[config.mk]
export PLATFORM = asap7
export DESIGN_NAME = seq_divider_8bit_flat
export DESIGN_NICKNAME = d
export VERILOG_FILES = /design/src/rtl/seq_divider_8bit_pkg.sv /design/src/rtl/seq_divider_8bit_if.sv /design/src/rtl/seq_divider_8bit_div_trial_sub.sv /design/src/rtl/seq_divider_8bit.sv /design/src/flat_wrapper.sv
export SDC_FILE = /design/constraint.sdc
export NUM_CORES = 1
export LEC_CHECK = 0
export ABC_CLOCK_PERIOD_IN_PS = 290
export BUFFER_PORTS_ARGS = -buffer_cell BUFx3_ASAP7_75t_R
export CAP_MARGIN = 5
export CORE_ASPECT_RATIO = 0.7
export CORE_MARGIN = 2
export CORE_UTILIZATION = 40
export CORNER = TC
export DETAILED_ROUTE_END_ITERATION = 8
export GPL_TIMING_DRIVEN = 0
export PLACE_DENSITY = 0.6
export SLEW_MARGIN = 20
export SYNTH_ARGS = -nofsm -noshare
export SYNTH_HDL_FRONTEND = slang
export SYNTH_SLANG_ARGS = --single-unit
[constraint.sdc]
# times in ps, capacitances in fF
create_clock -name iClk -period 290 [get_ports iClk]
set_clock_uncertainty 10 [all_clocks]
set_input_delay 14.5 -clock iClk [delete_from_list [all_inputs] [get_ports iClk]]
set_output_delay 14.5 -clock iClk [all_outputs]
set_load 0.5 [all_outputs]
[src/rtl/seq_divider_8bit_pkg.sv]
// Shared types and constants for the sequential restoring divider.
// Build option: SIGNED_DIV_EN selects two's-complement operands.
package seq_divider_8bit_pkg;

    localparam int DIV_WIDTH = 8;

    typedef enum logic [1:0] {
        IDLE = 2'b00,
        RUN  = 2'b01,
        DONE = 2'b10
    } divState_t;

    function automatic int cntWidth(input int w);
        return $clog2(w + 1);
    endfunction

    localparam int CNT_W = cntWidth(DIV_WIDTH);

endpackage

[src/rtl/seq_divider_8bit_if.sv]
// Start/busy/done handshake and operand/result bus of the divider.
// The controller owns the master side, the divider the slave side.
interface seq_divider_8bit_if
    import seq_divider_8bit_pkg::*;
#(
    parameter int WIDTH = DIV_WIDTH
);

    logic             iStart;
    logic [WIDTH-1:0] iDividend;
    logic [WIDTH-1:0] iDivisor;
    logic [WIDTH-1:0] oQuotient;
    logic [WIDTH-1:0] oRemainder;
    logic             oBusy;
    logic             oDone;
    logic             oDivByZero;

    modport master (
        output iStart,
        output iDividend,
        output iDivisor,
        input  oQuotient,
        input  oRemainder,
        input  oBusy,
        input  oDone,
        input  oDivByZero
    );

    modport slave (
        input  iStart,
        input  iDividend,
        input  iDivisor,
        output oQuotient,
        output oRemainder,
        output oBusy,
        output oDone,
        output oDivByZero
    );

endinterface

[src/rtl/seq_divider_8bit_div_trial_sub.sv]
// Trial subtractor: difference at WIDTH+1 bits plus a borrow that
// tells the divider to restore the shifted remainder.
module div_trial_sub
    import seq_divider_8bit_pkg::*;
#(
    parameter int WIDTH = DIV_WIDTH
) (
    input  logic [WIDTH:0] minuend,
    input  logic [WIDTH:0] subtrahend,
    output logic [WIDTH:0] diff,
    output logic           borrow
);

    always_comb begin
        {borrow, diff} = {1'b0, minuend} - {1'b0, subtrahend};
    end

endmodule

[src/rtl/seq_divider_8bit.sv]
// Sequential restoring divider, one trial subtraction per clock.
// Build option: SIGNED_DIV_EN (two's-complement operands and results).
module seq_divider_8bit
    import seq_divider_8bit_pkg::*;
#(
    parameter int WIDTH = DIV_WIDTH
) (
    input  logic               iClk,
    input  logic               iRst,
    seq_divider_8bit_if.slave  bus
);

    localparam int CW = cntWidth(WIDTH);
    localparam logic [CW-1:0] CNT_INIT = CW'(WIDTH);
    localparam logic [CW-1:0] CNT_LAST = CW'(1);

    divState_t state;
    divState_t stateNext;

    logic [WIDTH-1:0] qWork;
    logic [WIDTH:0]   remWork;
    logic [WIDTH-1:0] divisorReg;
    logic [CW-1:0]    count;

    logic [WIDTH-1:0] quotReg;
    logic [WIDTH-1:0] remReg;
    logic             dbzReg;

    logic             accept;
    logic             divisorZero;
    logic             lastStep;
    logic [WIDTH:0]   remShift;
    logic [WIDTH:0]   diff;
    logic             borrow;
    logic [WIDTH-1:0] qStep;
    logic [WIDTH:0]   rStep;
    logic [WIDTH-1:0] rLow;
    logic [WIDTH-1:0] quotFix;
    logic [WIDTH-1:0] remFix;
    logic [WIDTH-1:0] dividendMag;
    logic [WIDTH-1:0] divisorMag;

    assign accept      = bus.iStart && (state != RUN);
    assign divisorZero = (bus.iDivisor == '0);
    assign lastStep    = (count == CNT_LAST);

    // Shift wraps at WIDTH+1 bits; the top bit is always clear after a step.
    assign remShift = (remWork << 1) | {{WIDTH{1'b0}}, qWork[WIDTH-1]};

    div_trial_sub #(
        .WIDTH (WIDTH)
    ) uSub (
        .minuend    (remShift),
        .subtrahend ({1'b0, divisorReg}),
        .diff       (diff),
        .borrow     (borrow)
    );

    assign qStep = {qWork[WIDTH-2:0], ~borrow};
    assign rStep = borrow ? remShift : diff;
    assign rLow  = WIDTH'(rStep);

`ifdef SIGNED_DIV_EN
    logic negQ;
    logic negR;

    assign dividendMag = bus.iDividend[WIDTH-1] ? -bus.iDividend : bus.iDividend;
    assign divisorMag  = bus.iDivisor[WIDTH-1]  ? -bus.iDivisor  : bus.iDivisor;
    assign quotFix     = negQ ? -qStep : qStep;
    assign remFix      = negR ? -rLow  : rLow;

    always_ff @(posedge iClk) begin
        if (iRst) begin
            negQ <= 1'b0;
            negR <= 1'b0;
        end else if (accept) begin
            negQ <= bus.iDividend[WIDTH-1] ^ bus.iDivisor[WIDTH-1];
            negR <= bus.iDividend[WIDTH-1];
        end
    end
`else
    assign dividendMag = bus.iDividend;
    assign divisorMag  = bus.iDivisor;
    assign quotFix     = qStep;
    assign remFix      = rLow;
`endif

    always_comb begin
        stateNext = state;
        unique case (state)
            IDLE: begin
                if (bus.iStart) begin
                    stateNext = divisorZero ? DONE : RUN;
                end
            end
            RUN: begin
                if (lastStep) begin
                    stateNext = DONE;
                end
            end
            DONE: begin
                if (bus.iStart) begin
                    stateNext = divisorZero ? DONE : RUN;
                end else begin
                    stateNext = IDLE;
                end
            end
            default: stateNext = IDLE;
        endcase
    end

    always_ff @(posedge iClk) begin
        if (iRst) begin
            state      <= IDLE;
            qWork      <= '0;
            remWork    <= '0;
            divisorReg <= '0;
            count      <= '0;
            quotReg    <= '0;
            remReg     <= '0;
            dbzReg     <= 1'b0;
        end else begin
            state <= stateNext;
            if (accept) begin
                qWork      <= dividendMag;
                remWork    <= '0;
                divisorReg <= divisorMag;
                count      <= CNT_INIT;
                dbzReg     <= divisorZero;
                if (divisorZero) begin
                    quotReg <= '1;
                    remReg  <= bus.iDividend;
                end
            end else if (state == RUN) begin
                qWork   <= qStep;
                remWork <= rStep;
                count   <= count - 1'b1;
                if (lastStep) begin
                    quotReg <= quotFix;
                    remReg  <= remFix;
                end
            end
        end
    end

    assign bus.oQuotient  = quotReg;
    assign bus.oRemainder = remReg;
    assign bus.oDivByZero = dbzReg;
    assign bus.oBusy      = (state == RUN);
    assign bus.oDone      = (state == DONE);

endmodule

[src/flat_wrapper.sv]
// flat-port wrapper written by rule: the top's interface ports become plain ports
module seq_divider_8bit_flat import seq_divider_8bit_pkg::*;
#(
    parameter int WIDTH = DIV_WIDTH
)
  (iClk, iRst, bus_iStart, bus_iDividend, bus_iDivisor, bus_oQuotient, bus_oRemainder, bus_oBusy, bus_oDone, bus_oDivByZero);
  seq_divider_8bit_if #(.WIDTH(WIDTH)) bus_i ();
  input  logic iClk;
  input  logic iRst;
  input wire logic [$bits(bus_i.iStart)-1:0] bus_iStart;
  input wire logic [$bits(bus_i.iDividend)-1:0] bus_iDividend;
  input wire logic [$bits(bus_i.iDivisor)-1:0] bus_iDivisor;
  output wire logic [$bits(bus_i.oQuotient)-1:0] bus_oQuotient;
  output wire logic [$bits(bus_i.oRemainder)-1:0] bus_oRemainder;
  output wire logic [$bits(bus_i.oBusy)-1:0] bus_oBusy;
  output wire logic [$bits(bus_i.oDone)-1:0] bus_oDone;
  output wire logic [$bits(bus_i.oDivByZero)-1:0] bus_oDivByZero;
  assign bus_i.iStart = bus_iStart;
  assign bus_i.iDividend = bus_iDividend;
  assign bus_i.iDivisor = bus_iDivisor;
  assign bus_oQuotient = bus_i.oQuotient;
  assign bus_oRemainder = bus_i.oRemainder;
  assign bus_oBusy = bus_i.oBusy;
  assign bus_oDone = bus_i.oDone;
  assign bus_oDivByZero = bus_i.oDivByZero;
  seq_divider_8bit #(.WIDTH(WIDTH)) u_core (.iClk(iClk), .iRst(iRst), .bus(bus_i));
endmodule
Word-level counts from Yosys, hierarchy flattened
Index checks and enable logic that the tools add are counted.
W data, S select, Z words.

storage, ports and cells
  latch bits = 0
  input port bits = 19
  bits in writable memories = 0
  memory bits (read-only) = 0
  output and inout bits = 19
  memories kept = 0
  register bits after elaboration = 47

operators by class
  add/subtract/negate cells = 2
  order comparisons = 0
  div/mod/pow operators = 0
  multiply operators = 0
  reductions and logical operators = 8
  shift operators = 0
  mux-type cells = 18
  equal/unequal tests = 7
  bitwise gates (word level) = 2

operator list
  kind                   count
  $mux W8                11
  $sub A9 B8 Y10         1
  $or A9 B1 Y9           1
  $logic_not A8 Y1       1
  $mux W2                4
  $mux W4                2
  $pmux W2 S3            1
  $eq A4 B1 Y1 const B   1
  $ne A2 B1 Y1 const B   2
  $ne A2 B2 Y1 const B   2
  $reduce_bool A2 Y1     2
  $sub A4 B1 Y4 const B  1
  $reduce_and A3 Y1      1
  $eq A2 B1 Y1 const B   1
  $eq A2 B2 Y1 const B   1
  $logic_not A2 Y1       1
  $reduce_and A2 Y1      1
  $reduce_or A2 Y1       1
  $logic_and A1 B1 Y1    1
  $not A1 Y1             1

Longest topological paths before layout
  word-level depth = 6
  mapped depth = 8
  depth with buffers taken out = 8

Hierarchy
A second synthesis with hierarchy kept.

unflattened totals
  cell total of the unflattened synthesis = 332
  area, all modules = 44.382 um2

modules (own cells, without submodules)
  module            cells each  seq. area each (um2)  area each (um2)  times used
  seq_divider_8bit  263         13.705                36.712           1
  div_trial_sub     69          0.000                 7.669            1

Worst setup path after synthesis
No wires, ideal clock.

  path type = register -> register
  start = register u_core.divisorReg[3]
  end = register u_core.remReg[0] (netlist: u_core.bus.oRemainder[0])
  data arrival time = 300.9 ps
  data required time = 273.5 ps
  buffers on the path = 1
  setup slack = -27.4 ps
  period minus slack after synthesis = 317.4 ps
  stages on the path, launching flop included = 8
  cells stage by stage = DFFHQNx1 XNOR2x1 OA211x2 OA31x2 OA21x2 BUFx6f OA211x2 AO221x2

on the way
  longest elaborated chain between the ends = 5

ends and longest elaborated chain
  element                 RTL line                              RTL
  start, declared         seq_divider_8bit.sv:22                logic [WIDTH-1:0] divisorReg;
  start signal, assigned  seq_divider_8bit.sv:127               divisorReg <= divisorMag;
  $sub A9 B8 Y10          seq_divider_8bit_div_trial_sub.sv:15  {borrow, diff} = {1'b0, minuend} - {1'b0, subtrahend};
  $mux W8                 seq_divider_8bit.sv:60                assign rStep = borrow ? remShift : diff;
  $mux W8                 seq_divider_8bit.sv:138               if (lastStep) begin
  $mux W8                 seq_divider_8bit.sv:134               end else if (state == RUN) begin
  $mux W8                 seq_divider_8bit.sv:124               if (accept) begin
  end signal, assigned    seq_divider_8bit.sv:132               remReg <= bus.iDividend;
  end signal, assigned    seq_divider_8bit.sv:140               remReg <= remFix;
  end, declared           seq_divider_8bit.sv:26                logic [WIDTH-1:0] remReg;

No other way between the ends. The select of a mux whose other input is x is not followed.
A chain may end at the register's enable or synchronous reset.

Worst setup path after layout
  start = register u_core.remWork[2]
  end = register u_core.remReg[0] (netlist: u_core.bus.oRemainder[0])

on the way
  longest elaborated chain between the ends = 6

ends and longest elaborated chain
  element                 RTL line                              RTL
  start, declared         seq_divider_8bit.sv:21                logic [WIDTH:0] remWork;
  start signal, assigned  seq_divider_8bit.sv:136               remWork <= rStep;
  $or A9 B1 Y9            seq_divider_8bit.sv:48                assign remShift = (remWork << 1) | {{WIDTH{1'b0}}, qWork[WIDTH-1]};
  $sub A9 B8 Y10          seq_divider_8bit_div_trial_sub.sv:15
  $mux W8                 seq_divider_8bit.sv:60
  $mux W8                 seq_divider_8bit.sv:138
  $mux W8                 seq_divider_8bit.sv:134
  $mux W8                 seq_divider_8bit.sv:124

No other way between the ends. The select of a mux whose other input is x is not followed.

==> flow_summary_export.csv <==
group,metric,value,unit
status,status,"finished, violations left",
status,violations,"negative setup slack",
logic_synthesis,synth_fa_ha_area_frac,0.0142,
logic_synthesis,syn_area,42.0,µm²
detailed_routing,dr.pass1.iters,4,
final_layout,nNetsFinal,446,
worst_setup_path,cp_slowest_cell,"DFFHQNx1",
grt,grt_max_degree,16,
logic_synthesis,synthSimpleGateAreaFrac,0.207,
worst_setup_path,worstReg2RegEnd,"u_core.bus.oRemainder[0]$_SDFFE_PP0P_",
floorplanning,io-pin-count,38,
clock_tree,htreeDepth,2,
placement,placed_area,47.0,µm²
logic_synthesis,synth-compound-area-share,0.322,
detailed_routing,vias,3521,
detailed_routing,wl,1050,µm
worst_setup_path,start_kind,"flip-flop",
logic_synthesis,synth_nets,350,
worst_setup_path,crit_arrival,359,ps
timing,slew_viol_final,0,
power_and_ir_drop,power_density,10200,nW/µm²
power_and_ir_drop,p_leak,0.0491,µW
worst_setup_path,r2r_cells,7,
logic_synthesis,synthMostInstantiatedCell,"INVx1",
worst_setup_path,cp.required,336,ps
timing,period_needed,313,ps
logic_synthesis,synth_area_leaders,"DFFHQNx1 33%, OA211x2 6.9%, INVx1 5.5%",
placement,dp_hpwl,763,µm
logic_synthesis,synth_cells,330,
floorplanning,start_util,0.413,
timing,rsz0062_at_grt,"yes",
logic_synthesis,yosysWarningCount,1,
logic_synthesis,async_flop_share,0,
logic_synthesis,netlist-cell-type-count,39,
logic_synthesis,yosysTopAreaCell,"DFFHQNx1",
timing,finalSetupViolCount,17,
logic_synthesis,synth-main-ff-cell,"DFFHQNx1",
worst_setup_path,crit_top_cell,"OA211x2",
clock_tree,cts_buffer_depth,2,
logic_synthesis,synth_top_area_share,0.326,
clock_tree,tritoncts,"built",
timing,timing.final.hold_violations,0,
timing,slew_headroom,0.733,
timing,fin_setup_tns,-246,ps
job,drv_cap,0,
min_path,hp-start,"bus_iDividend[3]",
final_layout,drive_gt1_frac,0.482,
worst_setup_path,ff2ff_setup_slack,-23,ps
placement,numPortBuffers,36,
logic_synthesis,synth_xor_area_frac,0.0389,
min_path,whs_path_depth,5,
grt,grt_usage,0.0623,
logic_synthesis,ys_seq_area_frac,0.326,
floorplanning,rows,31,
clock_tree,cts-root-buf,"BUFx4",
clock_tree,clk_latency,59,ps
timing,max_freq,3.19,GHz
worst_setup_path,critical_path_buf_inv_count,1,
clock_tree,clock_sinks,47,
min_path,worstHoldEndpoint,"u_core.qWork[3]$_SDFFE_PP0P_",
worst_setup_path,crit_path_cell_trace,"XNOR2x1 > OA211x2 > OA31x2 > OA21x2 > BUFx6f > OA211x2 > AO221x2",
worst_setup_path,r2r-start,"u_core.remWork[2]$_SDFFE_PP0P_",
floorplanning,core,102,µm²
timing,tightest_slew,85.3,ps
power_and_ir_drop,power.ir.vdd_worst,0.00280,V
grt,gr-total-overflow,0,
worst_setup_path,crit_type,"reg2reg",
floorplanning,die_y,12.6,µm
timing,fin_hold_ws,1.04,ps
floorplanning,die_x,16.2,µm
timing,post-route-period-util,1.08,
logic_synthesis,synth_commonest_cells,"53 x INVx1, 47 x DFFHQNx1, 25 x OA211x2",
detailed_routing,vias_per_cell,7.20,
final_layout,diodes,0,
min_path,hold_path_class,"in2reg",
worst_setup_path,path_delay_family,"compound AO/OA/AOI/OAI gates",
final_layout,final_area,52.6,µm²
worst_setup_path,crit_fanout,5,
detailed_routing,initialDrtViolationCount,129,
logic_synthesis,avgSynthCellArea,0.127,µm²
timing,worst_slack,-23.1,ps
detailed_routing,wl_per_cell,2.16,µm
detailed_routing,drc_errors,0,
worst_setup_path,cpPeakStageDelay,70,ps
clock_tree,cts_buffers,5,
grt,grt_pass1_wl,1670,µm
grt,first_global_vias,3341,
logic_synthesis,synth-seq-cells,47,
detailed_routing,ant_nets,0,
placement,finalWeightedCongestion,0.569,
final_layout,area_growth,25.2,%
clock_tree,cts.clk_slew.worst_paths,29,ps
worst_setup_path,end_kind,"flip-flop",
logic_synthesis,synth_comb_area_leader,"compound AO/OA/AOI/OAI gates",
floorplanning,dieArea,204,µm²
[placed cells by master, fill, tap and decap left out, drive strengths merged, types with 3 or more instances in the layout]
master and count:
NAND2 22, NOR2 4, XNOR2 8, AND5 3
AO211 3, OR4 6, OA21 10, OAI21 3
OR5 3, DFFHQN 47, AND3 13, OA31 4
AO21 13, MAJ 3, OR2 5, AND2 18
AO22 7, OR3 16, AOI211 9, BUF 115
AO221 12, AO32 4, OA211 25, INV 55
AOI21 5
[worst register-to-register path: stages (launching register included)]
cell,delay [ps]
DFFHQNx1,70
XNOR2x1,31
OA211x2,38
OA31x2,34
OA21x2,36
BUFx6f,24
OA211x2,32
AO221x2,37
[area by class of cell]
type,instances,area [µm²]
plain buffers,20,1.68
inverters,53,2.36
multi-input cells,210,24.6
clock inverters,2,0.175
fillers,529,49.1
repair buffers,89,7.46
clock buffers,6,0.714
well taps,62,1.81
flip-flops and latches,47,13.7
[report_power, final]
| part | switching (µW) | total, µW | internal (µW) |
|---|---|---|---|
| combinational | 97.2 | 198 | 101 |
| sequential | 10.0 | 219 | 209 |
| clock | 67.8 | 117 | 49.5 |
[flip-flops by register name (all words and copies together) (netlist names)]
signal and cells:
u_core.bus.oQuotient 8, u_core.bus.oRemainder 8, u_core.divisorReg 8, u_core.qWork 8, u_core.remWork 8, u_core.count 4
u_core.state 2, u_core.bus.oDivByZero 1
[worst max path at each step]
stage | start | endpoint | slack, ps | depth (start not counted)
3_3_place_gp | u_core.divisorReg[3]$_SDFFE_PP0P_ | u_core.bus.oRemainder[6]$_SDFFE_PP0P_ | -48 | 6
5_1_grt | u_core.remWork[2]$_SDFFE_PP0P_ | u_core.bus.oRemainder[6]$_SDFFE_PP0P_ | -27 | 6
3_5_place_dp | u_core.divisorReg[3]$_SDFFE_PP0P_ | u_core.bus.oRemainder[6]$_SDFFE_PP0P_ | -48 | 6
4_1_cts | u_core.remWork[2]$_SDFFE_PP0P_ | u_core.bus.oRemainder[0]$_SDFFE_PP0P_ | -19 | 7
6_report | u_core.remWork[2]$_SDFFE_PP0P_ | u_core.bus.oRemainder[0]$_SDFFE_PP0P_ | -23 | 7
2_1_floorplan | u_core.divisorReg[0]$_SDFFE_PP0P_ | u_core.bus.oRemainder[4]$_SDFFE_PP0P_ | -23 | 8
[metrics by stage]
stage / setup slack [ps] / utilization / total power [µW] / std cells
after floorplan: -23.1 / - / 364 / 330
after CTS: -19.1 / 0.515 / 534 / 487
after global placement: -48.0 / 0.463 / 394 / 428
after detailed placement: -48.4 / 0.463 / 394 / 428
after global routing: -27.3 / 0.517 / 551 / 489
final: -23.1 / 0.517 / 535 / 489
[what timing repair did]
item	in CTS	in global routing
hold buffers	30	0
resized for setup	11	2
setup buffers	20	2
setup endpoints to repair	26	21
cloned	1	0
pin swaps	6	2
endpoints found under the hold margin	23	0
[cell families (layout without fill, tap and decap cells)]
group,Yosys count,in the layout
adders and majority gates,4,4
and+or+nand+nor,94,94
xor gates and xnor gates,10,10
DFF,47,47
AOI/OAI and AO/OA,102,102
buffers and inverters,73,170
[per-layer routing]
layer	routed length (µm)	part of all wire	global-route usage	vias up
M6	0	0	0	0
M3	449	0.43	0.109	230
M4	131	0.12	0.0235	34
M2	441	0.42	0.156	1892
M1	-	-	-	1365
M5	31	0.029	0.0153	0
M7	0	0	0	-
No activity file was read; power rests on OpenSTA's default activity.
